This run uses the ASAP7 PDK with modified .lib files. The gates' delay, capacitance and power values were changed, so the results differ from those of the original ASAP7. The other PDK files (.lef, .gds, wire RC) are unchanged.

<file path="src/rtl/divu_pkg.sv">
// Shared types and constants for the sequential unsigned divider.
package divu_pkg;
   typedef enum logic [1:0] {IDLE, CALC, DONE} state_t;

   localparam int DIVU_WIDTH_DEFAULT = 8;

   // Step counter width, sized to hold 0..WIDTH.
   function automatic int cnt_width(input int width);
      return $clog2(width + 1);
   endfunction
endpackage

</file>
<file path="src/rtl/divu_step.sv">
// One combinational restoring-division step: shift {R,Q} left, then subtract divisor when it fits.
module divu_step
   import divu_pkg::*;
#(
   parameter int WIDTH = DIVU_WIDTH_DEFAULT
) (
   input  logic [WIDTH:0]   r,
   input  logic [WIDTH-1:0] q,
   input  logic [WIDTH-1:0] divisor,
   output logic [WIDTH:0]   r_next,
   output logic [WIDTH-1:0] q_next
);
   // One extra bit keeps the shifted value exact even if R ever reaches 2^WIDTH.
   logic [WIDTH+1:0] sh;
   logic             ge;

   assign sh = {r, q[WIDTH-1]};
   assign ge = (sh >= {2'b00, divisor});

   always_comb begin
      r_next = (WIDTH+1)'(sh);
      q_next = {q[WIDTH-2:0], 1'b0};
      if (ge) begin
         r_next    = (WIDTH+1)'(sh - {2'b00, divisor});
         q_next[0] = 1'b1;
      end
   end
endmodule

</file>
<file path="src/rtl/divu_seq.sv">
// Sequential unsigned restoring divider, 2*WIDTH / WIDTH, one quotient bit per cycle.
// DIVU_SEQ_EARLY_EXC_EN: divide-by-zero/overflow skip CALC and finish one cycle after accept.
module divu_seq
   import divu_pkg::*;
#(
   parameter int WIDTH = DIVU_WIDTH_DEFAULT
) (
   input  logic               clk,
   input  logic               rst,
   input  logic               in_valid,
   output logic               in_ready,
   input  logic [2*WIDTH-1:0] dividend,
   input  logic [WIDTH-1:0]   divisor,
   output logic               out_valid,
   input  logic               out_ready,
   output logic [WIDTH-1:0]   quotient,
   output logic [WIDTH-1:0]   remainder,
   output logic               div_by_zero,
   output logic               overflow
);
   localparam int CW = cnt_width(WIDTH);
   localparam logic [CW-1:0] LAST_STEP = CW'(WIDTH - 1);

   state_t           state;
   logic [WIDTH:0]   r;
   logic [WIDTH-1:0] q;
   logic [WIDTH-1:0] dvsr;
   logic [WIDTH-1:0] exc_rem;
   logic [CW-1:0]    cnt;
   logic             dz_q;
   logic             ov_q;

   logic [WIDTH:0]   r_nx;
   logic [WIDTH-1:0] q_nx;
   logic             dz_in;
   logic             ov_in;

   assign in_ready = (state == IDLE);

   // Exceptions are decided from the raw operands at capture time.
   assign dz_in = (divisor == '0);
   assign ov_in = !dz_in && (dividend[2*WIDTH-1:WIDTH] >= divisor);

   divu_step #(.WIDTH(WIDTH)) u_step (
      .r       (r),
      .q       (q),
      .divisor (dvsr),
      .r_next  (r_nx),
      .q_next  (q_nx)
   );

   always_ff @(posedge clk or posedge rst) begin
      if (rst) begin
         state       <= IDLE;
         r           <= '0;
         q           <= '0;
         dvsr        <= '0;
         exc_rem     <= '0;
         cnt         <= '0;
         dz_q        <= 1'b0;
         ov_q        <= 1'b0;
         out_valid   <= 1'b0;
         quotient    <= '0;
         remainder   <= '0;
         div_by_zero <= 1'b0;
         overflow    <= 1'b0;
      end else begin
         case (state)
            IDLE: begin
               if (in_valid) begin
                  r       <= {1'b0, dividend[2*WIDTH-1:WIDTH]};
                  q       <= dividend[WIDTH-1:0];
                  dvsr    <= divisor;
                  cnt     <= '0;
                  dz_q    <= dz_in;
                  ov_q    <= ov_in;
                  exc_rem <= dz_in ? dividend[WIDTH-1:0] : '0;
`ifdef DIVU_SEQ_EARLY_EXC_EN
                  if (dz_in || ov_in) begin
                     state       <= DONE;
                     out_valid   <= 1'b1;
                     quotient    <= '1;
                     remainder   <= dz_in ? dividend[WIDTH-1:0] : '0;
                     div_by_zero <= dz_in;
                     overflow    <= ov_in;
                  end else begin
                     state <= CALC;
                  end
`else
                  state <= CALC;
`endif
               end
            end
            CALC: begin
               // Exception operations still iterate here; their datapath result is discarded.
               r   <= r_nx;
               q   <= q_nx;
               cnt <= cnt + 1'b1;
               if (cnt == LAST_STEP) begin
                  state       <= DONE;
                  out_valid   <= 1'b1;
                  div_by_zero <= dz_q;
                  overflow    <= ov_q;
                  if (dz_q || ov_q) begin
                     quotient  <= '1;
                     remainder <= exc_rem;
                  end else begin
                     quotient  <= q_nx;
                     remainder <= r_nx[WIDTH-1:0];
                  end
               end
            end
            DONE: begin
               if (out_ready) begin
                  state     <= IDLE;
                  out_valid <= 1'b0;
               end
            end
            default: state <= IDLE;
         endcase
      end
   end
endmodule
</file>
<file path="config.mk">
export PLATFORM = asap7
export DESIGN_NAME = divu_seq
export DESIGN_NICKNAME = d
export VERILOG_FILES = /design/src/rtl/divu_pkg.sv /design/src/rtl/divu_step.sv /design/src/rtl/divu_seq.sv
export SDC_FILE = /design/constraint.sdc
export NUM_CORES = 1
export LEC_CHECK = 0
export BUFFER_PORTS_ARGS = -buffer_cell BUFx2_ASAP7_75t_R
export CAP_MARGIN = 25
export CORE_AREA = 2.5 2.5 11.9 12.1
export CORNER = TC
export DETAILED_ROUTE_END_ITERATION = 10
export DIE_AREA = 0 0 14.4 14.6
export PLACE_DENSITY = 0.81
export SYNTH_ARGS = -nofsm -noshare
export SYNTH_HDL_FRONTEND = slang
export SYNTH_SLANG_ARGS = --single-unit
export TC_NLDM_LIB_FILES = /design/modified/asap7sc7p5t_AO_RVT_TT_nldm_211120.lib /design/modified/asap7sc7p5t_INVBUF_RVT_TT_nldm_220122.lib /design/modified/asap7sc7p5t_OA_RVT_TT_nldm_211120.lib /design/modified/asap7sc7p5t_SIMPLE_RVT_TT_nldm_211120.lib /design/modified/asap7sc7p5t_SEQ_RVT_TT_nldm_220123.lib
</file>
<file path="constraint.sdc">
# times in ps, capacitances in fF
create_clock -name clk -period 750 [get_ports clk]
set_input_delay 112.5 -clock clk [delete_from_list [all_inputs] [get_ports clk]]
set_output_delay 112.5 -clock clk [all_outputs]
set_load 5 [all_outputs]
</file>
<file path="asap7_excerpts/config.mk">
# Some lines of asap7/config.mk
# A value set with ?= is a default, which the design's own settings replace.
export DONT_USE_CELLS          = *x1p*_ASAP7* *xp*_ASAP7*
export DONT_USE_CELLS          += SDF* ICG*
export IO_PLACER_H             ?= M4
export IO_PLACER_V             ?= M5
export PLACE_DENSITY ?= 0.60
export MIN_ROUTING_LAYER       ?= M2
export MIN_CLK_ROUTING_LAYER   ?= M4
export MAX_ROUTING_LAYER       ?= M7
</file>
<file path="asap7_excerpts/tech.lef">
# Some lines of asap7/lef/asap7_tech_1x_201209.lef
LAYER M2
  TYPE ROUTING ;
  DIRECTION HORIZONTAL ;
  WIDTH 0.018 ;
  PITCH 0.045 0.036 ;
END M2
LAYER M3
  TYPE ROUTING ;
  DIRECTION VERTICAL ;
  PITCH 0.036 ;
  WIDTH 0.018 ;
END M3
LAYER M4
  TYPE ROUTING ;
  DIRECTION HORIZONTAL ;
  PITCH 0.048 ;
  WIDTH 0.024 ;
END M4
LAYER M5
  TYPE ROUTING ;
  DIRECTION VERTICAL ;
  PITCH 0.048 ;
  WIDTH 0.024 ;
END M5
LAYER M6
  TYPE ROUTING ;
  DIRECTION HORIZONTAL ;
  PITCH 0.064 ;
  WIDTH 0.032 ;
END M6
LAYER M7
  TYPE ROUTING ;
  DIRECTION VERTICAL ;
  PITCH 0.064 ;
  WIDTH 0.032 ;
  TYPE ROUTING ;
  DIRECTION VERTICAL ;
END M7
# Some lines of asap7/lef/asap7sc7p5t_28_R_1x_220121a.lef
SITE asap7sc7p5t
  CLASS CORE ;
  SIZE 0.054 BY 0.270 ;
END asap7sc7p5t
</file>
<file path="asap7_excerpts/setRC.tcl">
# Some lines of asap7/setRC.tcl
# kohm/um and fF/um, for estimates until the routed wires are extracted.
set_layer_rc -layer M2 -resistance 4.62311E-02 -capacitance 1.84542E-01
set_layer_rc -layer M3 -resistance 3.63251E-02 -capacitance 1.53955E-01
set_layer_rc -layer M4 -resistance 2.03083E-02 -capacitance 1.89434E-01
set_layer_rc -layer M5 -resistance 1.93005E-02 -capacitance 1.71593E-01
set_layer_rc -layer M6 -resistance 1.18619E-02 -capacitance 1.76146E-01
set_layer_rc -layer M7 -resistance 1.25311E-02 -capacitance 1.47030E-01
set_wire_rc -signal -resistance 3.23151E-02 -capacitance 1.73323E-01
set_wire_rc -clock -resistance 5.13971E-02 -capacitance 1.44549E-01
</file>
<file path="asap7_excerpts/modified/cells.lib">
/* modified .lib (not the original values) */
/* An excerpt, not the whole library; the values are the modified ones that the flow read. Cells:
   for some kinds of gate, the type with the most total area after synthesis. Some cells of the
   worst setup path after layout are included. Some of that path's arcs have their delay table, with
   only the index points near the path's slews and loads. Of an arc's conditions, only those that
   set its delay on the path are kept. The other tables are samples, cut to their first index
   points. Units and nominal conditions, the same in each file, are given once. Other cells,
   attributes and tables are omitted. */
/* /design/modified/asap7sc7p5t_AO_RVT_TT_nldm_211120.lib (modified) */
library (asap7sc7p5t_AO_RVT_TT_nldm_211120) {
  delay_model : table_lookup;
  capacitive_load_unit (1,ff);
  leakage_power_unit : "1pW";
  time_unit : "1ps";
  voltage_unit : "1V";
  nom_voltage : 0.7;
  lu_table_template (delay_template_7x7_x1) {
    variable_1 : input_net_transition;
    variable_2 : total_output_net_capacitance;
  }
  cell (AO221x1_ASAP7_75t_R) {
    area : 0.1458;
    pin (Y) {
      direction : output;
      function : "(A1 * A2) + (B1 * B2) + (C)";
      max_capacitance : 46.08;
      timing () {
        related_pin : "C";
        timing_sense : positive_unate;
        timing_type : combinational;
        when : "(A1 * !A2 * B1 * !B2)";
        cell_fall (delay_template_7x7_x1) {
          index_1 ("10, 20, 40");
          index_2 ("1.44, 2.88");
          values ( \
            "48.5259, 56.9808", \
            "52.0386, 60.4802", \
            "58.7631, 67.2381" \
          );
        }
      }
    }
    pin (A1) {
      direction : input;
      capacitance : 0.372809;
    }
    pin (A2) {
      direction : input;
      capacitance : 0.345709;
    }
    pin (B1) {
      direction : input;
      capacitance : 0.40909;
    }
    pin (B2) {
      direction : input;
      capacitance : 0.383114;
    }
    pin (C) {
      direction : input;
      capacitance : 0.38051;
    }
  }
  cell (AOI21x1_ASAP7_75t_R) {
    area : 0.11664;
    leakage_power () {
      value : 104.106;
    }
    pin (Y) {
      direction : output;
      function : "(!A1 * !B) + (!A2 * !B)";
      max_capacitance : 23.04;
    }
    pin (A1) {
      direction : input;
      capacitance : 0.878891;
    }
    pin (A2) {
      direction : input;
      capacitance : 0.760998;
    }
    pin (B) {
      direction : input;
      capacitance : 0.896152;
    }
  }
}
/* /design/modified/asap7sc7p5t_INVBUF_RVT_TT_nldm_220122.lib (modified) */
library (asap7sc7p5t_INVBUF_RVT_TT_nldm_211120) {
  lu_table_template (delay_template_7x7_x1) {
    variable_1 : input_net_transition;
    variable_2 : total_output_net_capacitance;
  }
  power_lut_template (power_template_7x7_x1) {
    variable_1 : input_transition_time;
    variable_2 : total_output_net_capacitance;
  }
  cell (BUFx2_ASAP7_75t_R) {
    area : 0.0729;
    leakage_power () {
      value : 90.0412;
    }
    pin (Y) {
      direction : output;
      function : "A";
      max_capacitance : 92.16;
      timing () {
        related_pin : "A";
        timing_sense : positive_unate;
        timing_type : combinational;
        cell_rise (delay_template_7x7_x1) {
          index_1 ("5, 10");
          index_2 ("1.44, 2.88, 5.76");
          values ( \
            "25.0231, 29.9223, 38.7506", \
            "27.6498, 32.446, 41.4361" \
          );
        }
      }
    }
    pin (A) {
      direction : input;
      capacitance : 0.571679;
    }
  }
  cell (INVx1_ASAP7_75t_R) {
    area : 0.04374;
    leakage_power () {
      value : 41.4386;
    }
    pin (Y) {
      direction : output;
      function : "!A";
      max_capacitance : 46.08;
      timing () {
        related_pin : "A";
        timing_sense : negative_unate;
        timing_type : combinational;
        cell_fall (delay_template_7x7_x1) {
          index_1 ("40, 80");
          index_2 ("0.72, 1.44, 2.88");
          values ( \
            "23.0881, 31.0113, 42.7748", \
            "30.2021, 41.2691, 57.7621" \
          );
        }
      }
      internal_power () {
        related_pin : "A";
        rise_power (power_template_7x7_x1) {
          index_1 ("5, 10");
          index_2 ("0.72, 1.44, 2.88");
          values ( \
            "0.158049, 0.162184, 0.164978", \
            "0.151108, 0.155009, 0.156204" \
          );
        }
      }
    }
    pin (A) {
      direction : input;
      capacitance : 0.495942;
    }
  }
}
/* /design/modified/asap7sc7p5t_OA_RVT_TT_nldm_211120.lib (modified) */
library (asap7sc7p5t_OA_RVT_TT_nldm_211120) {
  lu_table_template (delay_template_7x7_x1) {
    variable_1 : input_net_transition;
    variable_2 : total_output_net_capacitance;
  }
  cell (OA211x2_ASAP7_75t_R) {
    area : 0.11664;
    leakage_power () {
      value : 185.382;
    }
    pin (Y) {
      direction : output;
      function : "(A1 * B * C) + (A2 * B * C)";
      max_capacitance : 92.16;
      timing () {
        related_pin : "A1";
        timing_sense : positive_unate;
        timing_type : combinational;
        cell_rise (delay_template_7x7_x1) {
          index_1 ("40, 80");
          index_2 ("1.44, 2.88, 5.76");
          values ( \
            "59.8062, 66.658, 78.0539", \
            "73.644, 80.6211, 92.0962" \
          );
        }
      }
    }
    pin (A1) {
      direction : input;
      capacitance : 0.527139;
    }
    pin (A2) {
      direction : input;
      capacitance : 0.558261;
    }
    pin (B) {
      direction : input;
      capacitance : 0.425317;
    }
    pin (C) {
      direction : input;
      capacitance : 0.43681;
    }
  }
}
/* /design/modified/asap7sc7p5t_SIMPLE_RVT_TT_nldm_211120.lib (modified) */
library (asap7sc7p5t_SIMPLE_RVT_TT_nldm_211120) {
  lu_table_template (delay_template_7x7_x1) {
    variable_1 : input_net_transition;
    variable_2 : total_output_net_capacitance;
  }
  power_lut_template (power_template_7x7_x1) {
    variable_1 : input_transition_time;
    variable_2 : total_output_net_capacitance;
  }
  cell (AND2x4_ASAP7_75t_R) {
    area : 0.1458;
    pin (Y) {
      direction : output;
      function : "(A * B)";
      max_capacitance : 184.32;
      timing () {
        related_pin : "B";
        timing_sense : positive_unate;
        timing_type : combinational;
        cell_fall (delay_template_7x7_x1) {
          index_1 ("40, 80");
          index_2 ("2.88, 5.76, 11.52");
          values ( \
            "57.7277, 63.7535, 74.029", \
            "74.7105, 81.28, 91.9257" \
          );
        }
      }
    }
    pin (A) {
      direction : input;
      capacitance : 0.7978;
    }
    pin (B) {
      direction : input;
      capacitance : 0.769405;
    }
  }
  cell (AND3x1_ASAP7_75t_R) {
    area : 0.08748;
    leakage_power () {
      value : 77.5852;
    }
    pin (Y) {
      direction : output;
      function : "(A * B * C)";
      max_capacitance : 46.08;
    }
    pin (A) {
      direction : input;
      capacitance : 0.460009;
    }
    pin (B) {
      direction : input;
      capacitance : 0.431352;
    }
    pin (C) {
      direction : input;
      capacitance : 0.430786;
    }
  }
  cell (FAx1_ASAP7_75t_R) {
    area : 0.20412;
    pin (CON) {
      direction : output;
      function : "(!A * !B) + (!A * !CI) + (!B * !CI)";
      max_capacitance : 46.08;
      timing () {
        related_pin : "A";
        timing_sense : negative_unate;
        timing_type : combinational;
        when : "(B * !CI)";
        cell_rise (delay_template_7x7_x1) {
          index_1 ("40, 80");
          index_2 ("0.72, 1.44, 2.88");
          values ( \
            "43.673, 52.6371, 69.7796", \
            "54.8598, 65.7424, 85.0191" \
          );
        }
      }
    }
    pin (SN) {
      direction : output;
      function : "(A * B * !CI) + (A * !B * CI) + (!A * B * CI) + (!A * !B * !CI)";
      max_capacitance : 46.08;
    }
    pin (A) {
      direction : input;
      capacitance : 1.57119;
    }
    pin (B) {
      direction : input;
      capacitance : 1.71717;
    }
    pin (CI) {
      direction : input;
      capacitance : 1.28524;
    }
  }
  cell (MAJx3_ASAP7_75t_R) {
    area : 0.1458;
    leakage_power () {
      value : 148.681;
    }
    pin (Y) {
      direction : output;
      function : "(A * B) + (A * C) + (B * C)";
      max_capacitance : 92.16;
    }
    pin (A) {
      direction : input;
      capacitance : 0.513435;
    }
    pin (B) {
      direction : input;
      capacitance : 0.970785;
    }
    pin (C) {
      direction : input;
      capacitance : 0.824338;
    }
  }
  cell (NAND2x1_ASAP7_75t_R) {
    area : 0.08748;
    leakage_power () {
      value : 55.6537;
    }
    pin (Y) {
      direction : output;
      function : "(!A) + (!B)";
      max_capacitance : 46.08;
      timing () {
        related_pin : "A";
        timing_sense : negative_unate;
        timing_type : combinational;
        cell_rise (delay_template_7x7_x1) {
          index_1 ("5, 10");
          index_2 ("0.72, 1.44, 2.88");
          values ( \
            "20.5467, 26.4158, 37.8631", \
            "23.9431, 30.0049, 41.4141" \
          );
        }
      }
      internal_power () {
        related_pin : "B";
        rise_power (power_template_7x7_x1) {
          index_1 ("5, 10, 20");
          index_2 ("0.72, 1.44, 2.88");
          values ( \
            "0.158994, 0.165319, 0.170441", \
            "0.152739, 0.157694, 0.163426", \
            "0.146551, 0.150322, 0.156033" \
          );
        }
      }
    }
    pin (A) {
      direction : input;
      capacitance : 0.821852;
    }
    pin (B) {
      direction : input;
      capacitance : 0.821975;
    }
  }
  cell (NOR2x1_ASAP7_75t_R) {
    area : 0.08748;
    leakage_power () {
      value : 62.3677;
    }
    pin (Y) {
      direction : output;
      function : "(!A * !B)";
      max_capacitance : 46.08;
      timing () {
        related_pin : "B";
        timing_sense : negative_unate;
        timing_type : combinational;
        cell_fall (delay_template_7x7_x1) {
          index_1 ("80, 160");
          index_2 ("0.72, 1.44");
          values ( \
            "35.3297, 45.4309", \
            "47.2066, 60.9899" \
          );
        }
      }
    }
    pin (A) {
      direction : input;
      capacitance : 0.951292;
    }
    pin (B) {
      direction : input;
      capacitance : 0.966321;
    }
  }
  cell (OR3x1_ASAP7_75t_R) {
    area : 0.08748;
    leakage_power () {
      value : 90.8836;
    }
    pin (Y) {
      direction : output;
      function : "(A) + (B) + (C)";
      max_capacitance : 46.08;
      timing () {
        related_pin : "A";
        timing_sense : positive_unate;
        timing_type : combinational;
        cell_rise (delay_template_7x7_x1) {
          index_1 ("5, 10, 20");
          index_2 ("0.72, 1.44, 2.88");
          values ( \
            "14.5021, 17.8378, 24.177", \
            "16.3286, 19.658, 26.0072", \
            "19.4624, 22.7999, 29.156" \
          );
        }
      }
    }
    pin (A) {
      direction : input;
      capacitance : 0.597424;
    }
    pin (B) {
      direction : input;
      capacitance : 0.558593;
    }
    pin (C) {
      direction : input;
      capacitance : 0.558881;
    }
  }
  cell (TIEHIx1_ASAP7_75t_R) {
    area : 0.04374;
    leakage_power () {
      value : 0.859296;
    }
    pin (H) {
      direction : output;
      function : "1";
    }
  }
  cell (XNOR2x1_ASAP7_75t_R) {
    area : 0.17496;
    pin (Y) {
      direction : output;
      function : "(A * B) + (!A * !B)";
      max_capacitance : 46.08;
      timing () {
        related_pin : "B";
        timing_sense : positive_unate;
        timing_type : combinational;
        when : "A";
        cell_rise (delay_template_7x7_x1) {
          index_1 ("20, 40");
          index_2 ("0.72, 1.44");
          values ( \
            "44.7444, 48.7207", \
            "52.0607, 56.2114" \
          );
        }
      }
    }
    pin (A) {
      direction : input;
      capacitance : 1.58034;
    }
    pin (B) {
      direction : input;
      capacitance : 1.577;
    }
  }
  cell (XNOR2x2_ASAP7_75t_R) {
    area : 0.16038;
    leakage_power () {
      value : 198.691;
    }
    pin (Y) {
      direction : output;
      function : "(A * B) + (!A * !B)";
      max_capacitance : 92.16;
    }
    pin (A) {
      direction : input;
      capacitance : 1.01156;
    }
    pin (B) {
      direction : input;
      capacitance : 0.977962;
    }
  }
}
/* /design/modified/asap7sc7p5t_SEQ_RVT_TT_nldm_220123.lib (modified) */
library (asap7sc7p5t_SEQ_RVT_TT_nldm_220123) {
  lu_table_template (delay_template_7x7) {
    variable_1 : input_net_transition;
    variable_2 : total_output_net_capacitance;
  }
  power_lut_template (passive_power_template_7x1) {
    variable_1 : input_transition_time;
  }
  cell (DFFASRHQNx1_ASAP7_75t_R) {
    area : 0.37908;
    leakage_power () {
      value : 291.441;
    }
    pin (QN) {
      direction : output;
      function : "IQN";
      max_capacitance : 46.08;
      timing () {
        related_pin : "CLK";
        timing_sense : non_unate;
        timing_type : rising_edge;
        cell_fall (delay_template_7x7) {
          index_1 ("20, 40, 80");
          index_2 ("0.72, 1.44, 2.88");
          values ( \
            "83.2085, 91.6645, 104.844", \
            "91.4126, 99.8788, 113.062", \
            "103.301, 111.795, 124.982" \
          );
        }
      }
    }
    pin (CLK) {
      direction : input;
      capacitance : 0.356432;
      internal_power () {
        when : "(!D * !RESETN * !SETN * !QN)";
        rise_power (passive_power_template_7x1) {
          index_1 ("5, 10, 20");
          values ( \
            "0.20026, 0.198081, 0.194421" \
          );
        }
      }
    }
    pin (D) {
      direction : input;
      capacitance : 0.432493;
    }
    pin (RESETN) {
      direction : input;
      capacitance : 0.569638;
    }
    pin (SETN) {
      direction : input;
      capacitance : 0.831176;
    }
    ff (IQN,IQNN) {
      clear : "!SETN";
      clocked_on : "CLK";
      next_state : "!D";
      preset : "!RESETN";
    }
  }
}
</file>
(results with the modified .lib)
After elaboration in Yosys (flattened, before gate mapping)
Cells that the tools add are included.
- bits of input ports: 28
- latch bits: 0
- output and inout bits: 20
- memories: 0
- word-level logic and storage cells: 53
- ROM bits: 0
- RAM bits: 0
- register bits after elaboration: 60
- magnitude comparators: 2
- eq/ne operators: 6
- divide/modulo/power cells: 0
- muxes and demuxes: 18
- reductions and logical operators: 12
- bitwise gates (word level): 0
- $add $sub $neg: 2
- multiply operators: 0
- shifts and indexed selects: 0
- operators with widths (cell ; count):
    $mux W8 ; 4
    $mux W9 ; 2
    $pmux W9 S2 ; 1
    $pmux W8 S2 ; 1
    $ge A10 B8 Y1 ; 1
    $sub A9 B8 Y9 ; 1
    $ge A8 B8 Y1 ; 1
    $logic_not A8 Y1 ; 1
    $pmux W4 S2 ; 1
    $mux W2 ; 3
    $ne A2 B2 Y1 const B ; 3
    $pmux W2 S3 ; 1
    $reduce_and A2 Y1 ; 3
    $reduce_and A3 Y1 ; 2
    $add A4 B1 Y4 const B ; 1
    $eq A4 B3 Y1 const B ; 1
    $mux W4 ; 1
    $reduce_bool A2 Y1 ; 2
    $mux W1 ; 3
    $eq A2 B1 Y1 const B ; 1
    $eq A2 B2 Y1 const B ; 1
    $logic_not A2 Y1 ; 1
    $pmux W1 S2 ; 1
    $logic_and A1 B1 Y1 ; 1
    2 further kinds ; 2

Logic depth before layout (Yosys ltp)
- word-level depth: 3
- gate-level depth with buffers: 12
- mapped depth without buffers: 12

Modules after synthesis
From an unflattened synthesis, not the netlist that was laid out.
- cell total of the unflattened synthesis: 408
- area total of the unflattened synthesis: 55.244 µm²
- modules (own cells, without submodules) (module ; times used ; area each (µm²) ; sequential area each (µm²) ; cells each):
    divu_seq ; 1 ; 45.956 ; 22.745 ; 328
    divu_step ; 1 ; 9.287 ; 0.000 ; 80

Least setup slack after synthesis
OpenSTA, ideal clock, no wires.
- path type: reg2reg
- from: register q[7]
- to: register remainder[7]
- path slack: 56.5 ps
- setup time: 41.3 ps
- data required time: 708.7 ps
- path buffers: 0
- cell stages (with the launch flop): 12
- clock period less this slack: 693.5 ps
- data arrival time: 652.1 ps
- cells stage by stage: DFFASRHQNx1 -> AND2x2 -> FAx1 -> INVx1 -> FAx1 -> NOR2x1 -> AO221x1 -> AO222x2 -> AOI21x1 -> OA21x2 -> XNOR2x1 -> OA211x2
- longest elaborated chain between the ends: 3
- elaborated cells between the ends (all ways): 4
- classes of those cells: 1 x add/sub; 1 x order compare; 2 x mux
- ends and longest elaborated chain (item ; RTL line ; text):
    from (decl) ; divu_seq.sv:26 ; logic [WIDTH-1:0] q;
    from (signal assigned) ; divu_seq.sv:72 ; q <= dividend[WIDTH-1:0];
    from (signal assigned) ; divu_seq.sv:97 ; q <= q_nx;
    $sub A9 B8 Y9 or $ge A10 B8 Y1 (tied branches) ; divu_step.sv:24, divu_step.sv:18 ;
    $mux W9 (*) ; divu_step.sv:23 ; if (ge) begin
    $mux W8 (*) ; divu_seq.sv:104 ; if (dz_q || ov_q) begin
    to (signal assigned) ; divu_seq.sv:106 ; remainder <= exc_rem;
    to (signal assigned) ; divu_seq.sv:109 ; remainder <= r_nx[WIDTH-1:0];
    to (decl) ; divu_seq.sv:17 ; output logic [WIDTH-1:0] remainder,
Every way passes the cells marked *; elsewhere a longest branch is shown, timed or not.
A chain may end at the register's enable or synchronous reset.

Worst setup path in the final report
Ends and elaborated chain as after synthesis.

Cells and area after synthesis, for the excerpt's cell types
- instances and area (cell type ; count ; area of all instances (µm²)):
    DFFASRHQNx1 ; 60 ; 22.745
    NAND2x1 ; 37 ; 3.237
    INVx1 ; 63 ; 2.756
    OA211x2 ; 18 ; 2.100
    AOI21x1 ; 17 ; 1.983
    BUFx2 ; 26 ; 1.895
    XNOR2x2 ; 11 ; 1.764
    AND3x1 ; 17 ; 1.487
    OR3x1 ; 9 ; 0.787
    AO221x1 ; 3 ; 0.437
    MAJx3 ; 3 ; 0.437
    NOR2x1 ; 5 ; 0.437
    FAx1 ; 2 ; 0.408
    XNOR2x1 ; 1 ; 0.175
    AND2x4 ; 1 ; 0.146
    TIEHIx1 ; 1 ; 0.044
    other types (21) ; 88 ; 10.177
    all cells ; 362 ; 51.015

Cell delays on the worst setup path of the routed design
Extracted parasitics: loads include the wires, and delays are computed at the effective capacitance, not at the whole load.
- path type: reg2reg
- clock arrival at the launching flip-flop: 94.0 ps
- arcs (cell type ; arc ; transitions ; input wire delay (ps) ; slew at the input (ps) ; fanout ; load (fF) ; arc delay (ps)):
    DFFASRHQNx1 ; CLK to QN ; rise to fall ; 0.0 ; 40.5 ; 3 ; 2.56 ; 110.2
    AND2x4 ; B to Y ; fall to fall ; 0.1 ; 52.6 ; 1 ; 1.33 ; 59.7
    FAx1 ; CI to CON ; fall to rise ; 0.1 ; 16.7 ; 2 ; 1.45 ; 42.0
    INVx1 ; A to Y ; rise to fall ; 0.1 ; 80.0 ; 2 ; 2.52 ; 53.6
    FAx1 ; A to CON ; fall to rise ; 0.1 ; 62.0 ; 3 ; 2.71 ; 76.0
    NOR2x1 ; B to Y ; rise to fall ; 0.1 ; 108.2 ; 1 ; 0.42 ; 34.7
    AO221x1 ; C to Y ; fall to fall ; 0.0 ; 38.5 ; 3 ; 1.76 ; 60.1
    AO222x2 ; B2 to Y ; fall to fall ; 0.1 ; 29.0 ; 2 ; 1.44 ; 68.8
    AOI21x1 ; A1 to Y ; fall to rise ; 0.1 ; 23.1 ; 1 ; 0.72 ; 19.4
    OA21x2 ; A2 to Y ; rise to rise ; 0.1 ; 37.0 ; 1 ; 1.60 ; 49.6
    XNOR2x1 ; B to Y ; rise to rise ; 0.1 ; 23.5 ; 2 ; 1.07 ; 47.9
    OA211x2 ; A1 to Y ; rise to rise ; 0.1 ; 62.1 ; 1 ; 0.56 ; 63.2
- data arrival time: 780.3 ps
- data required time: 816.4 ps
- path slack: 36.1 ps

(results with the modified .lib)
==> flow_summary.ini <==
[pwr]
power_switching_share_pct = 43.5
seqPwrFrac_pct = 27.8
pwr-share-comb_pct = 62.7
ir_worst_vdd_uv = 2660
power_density_nw_per_um2 = 9250
p_clk_share_pct = 9.4
leakage_nw = 32.3
power_mw = 0.543
intPower_mw = 0.307
p_sw_mw = 0.236

[grt]
grtUsageTotal_pct = 6.17
grt_pass1_wl_um = 1690
grt_max_degree = 61
grt_pass1_vias = 3386
grt_overflow_total = 0

[flow_run]
max-cap-violations = 0

[finish]
final_area_um2 = 58.7
diodes = 0
fin_util_pct = 68.5
final_nets = 487
regArea_um2 = 22.7
drive_above_1_share_pct = 30.7
n_fill_cell = 467
multiInputGateArea_um2 = 23.4
area.growth.synth_to_final_pct = 15.1

[timing]
fin_hold_ws_ps = 37.8
fmax_ghz = 1.40
final-hold-violation-count = 0
setup-tns-final_ps = 0
fin_worst_skew_ps = 6.90
period_minus_slack_ps = 714
finalSetupViolations = 0
rsz0062_at_grt = no
max-slew-margin-rel_pct = 20.0
min_period_over_period_pct = 95.2
report.final.slew_viol_count = 0
worstMarginPinSlew_ps = 256

[placed_design]
hpwl_um = 820
gp_congestion = 0.601
placed_area_um2 = 57.3
portBuffers = 47

[clocking]
cts_made_buffers = 9
clockBufferDepth = 2
clk_latency_ps = 94
holdBufCountCts = 0
cts_sinks = 60
cts_root_buf = BUFx2
cts_tree = built
htree_levels = 3
clk_pin_slew_worst_paths_ps = 41

[floorplanning]
rows = 34
ioPinCount = 48
start_util_pct = 59.5
core_um2 = 85.8
die-area_um2 = 210
die_h_um = 14.6
fp.dieW_um = 14.4

[synthesis]
synthesis.area_um2 = 51.0
syn-mean-instance-area_um2 = 0.141
yosysSeqAreaShare_pct = 44.6
synth-seq-cells = 60
yosysWarnings = 1
yosys.cell_types.count = 37
postSynthCellCount = 362
synthFlopType = DFFASRHQNx1
synthArstFlopShare_pct = 100

[worst_hold_path]
hp-class = input pin to flip-flop

[setup_path]
endpoint_kind = flip-flop
cp-start-kind = flip-flop
crit_type = flip-flop to flip-flop
crit_path_top_delay_cell = DFFASRHQNx1
cp_max_fo = 3
cp.required_ps = 816
crit_chain = AND2x4 > FAx1 > INVx1 > FAx1 > NOR2x1 > AO221x1 > AO222x2 > AOI21x1 > OA21x2 > XNOR2x1 > OA211x2
path_common_cell = FAx1
critPathMaxStageDelay_ps = 110
worstPathArrival_ps = 780

[routing]
drc = 0
wl_per_cell_um = 1.99
drt-vias-per-instance = 6.89
dr.pass1.iters = 6
wl_um = 1050
postRouteAntennaNets = 0
vias = 3653
drtIter0Drc = 123

[outcome]
status = complete, no violations
==> flip-flops by register name, summed over array words and instances (netlist names) <==
name         count
cnt              4
div_by_zero      1
dvsr             8
dz_q             1
exc_rem          8
out_valid        1
ov_q             1
overflow         1
q                8
quotient         8
r                9
remainder        8
state            2
==> area by class of cell <==
cell class                      instances  area share [%]
Tie cell                               60            4.47
Sequential cell                        60            38.7
Multi-Input combinational cell        210            39.9
Tap cell                               68            3.38
Inverter                               64            4.82
Clock inverter                          4           0.422
Clock buffer                           12            1.71
Timing Repair Buffer                   52            6.58
==> metal layers <==
layer  vias to the layer above  GRT usage, %  routed length [µm]
M1                        1335             -                   -
M2                        2018          12.8                 358
M3                         252          12.2                 516
M4                          48          1.89                 106
M5                           0          3.16                  73
M6                           0             0                   0
M7                           -             0                   0
==> per-stage QoR <==
stage               std cells  worst slack [ps]
floorplan                 421              56.5
global placement          513              38.3
detailed placement        513              32.3
CTS                       529              27.7
global route              530              1.06
finish                    530              36.1
==> repair_timing <==
| item | 4_1_cts | 5_1_grt |
|---|---|---|
| gates resized for setup | 0 | 1 |
| hold endpoints to repair | 0 | 0 |
| setup buffers | 0 | 1 |
| endpoints found under the setup margin | 0 | 1 |
==> cell families (layout without fill, tap and decap cells) <==
| kind of cell | after synthesis | count (layout) | share of synthesized area, % |
|---|---|---|---|
| AO/OA/AOI/OAI | 104 | 104 | 24.4 |
| buffers and inverters | 91 | 132 | 9.52 |
| AND/OR/NAND/NOR | 85 | 85 | 14.8 |
| flip-flops | 60 | 60 | 44.6 |
| XOR/XNOR | 13 | 13 | 4.12 |
| adder cells (fa/ha/maj) | 8 | 8 | 2.43 |
| other | 1 | 60 | 0.0857 |
==> worst max-delay path, delay by kind of cell, from the launching register on <==
family	cells	cell delay [ps]
AOI/OAI and AO/OA	5	261
adders and majority gates	2	118
DFF	1	110
and+or+nand+nor	2	94
buffers and inverters	1	54
xor gates and xnor gates	1	48
==> worst paths after layout <==
| check | end | cells past startpoint | startpoint | slack, ps |
|---|---|---|---|---|
| max in group asynchronous | dvsr[1] | 3 | rst | 613 |
| worst max-delay path | remainder[7] | 11 | q[7] | 36 |
| worst max register to register | remainder[7] | 11 | q[7] | 36 |
| worst min register to register | q[4] | 1 | q[3] | 80 |
| min in group asynchronous | div_by_zero | 3 | rst | 70 |
| worst min-delay path | exc_rem[0] | 2 | dividend[0] | 38 |
==> power by group through the flow <==
stage / registers, mW / logic (mW) / clock network, mW
after CTS: 0.151 / 0.339 / 0.0513
after global routing: 0.155 / 0.359 / 0.0549
after detailed placement: 0.154 / 0.338 / 0
final: 0.151 / 0.341 / 0.0512
after floorplan: 0.147 / 0.306 / 0
after global placement: 0.153 / 0.334 / 0
==> Yosys cell counts (all sizes together), types with 2 or more instances <==
library cell  number  area [µm²]
FA                 2       0.408
AO222              2       0.350
OR2                2       0.204
AO22              11        1.44
AO221              3       0.437
OA222              5       0.875
AOI21             17        1.98
NOR2               5       0.437
DFFASRHQN         60        22.7
OR3                9       0.787
AO32               4       0.467
AO21              20        1.75
BUF               27        2.04
NAND2             37        3.24
INV               64        2.81
XNOR2             12        1.94
OA21              12        1.22
OAI22              4       0.583
AND3              17        1.49
OA22               2       0.292
MAJ                6       0.831
AND2              13        1.20
OAI21              3       0.350
OA211             18        2.10
==> cell usage in the layout, fill, tap and decap left out, types with 4 or more instances in the layout <==
cell / instances
AO22x1: 11
TIEHIx1: 60
OA222x2: 5
AO21x1: 20
OA211x2: 18
NOR2x1: 5
OAI22x1: 4
NAND2x1: 37
BUFx3: 5
AND3x1: 17
OR3x1: 9
OA21x2: 12
AND2x2: 11
DFFASRHQNx1: 60
AOI21x1: 17
INVx1: 64
XNOR2x2: 11
AO32x1: 4
BUFx2: 56
Note: power is estimated with default switching activity, not from simulation.
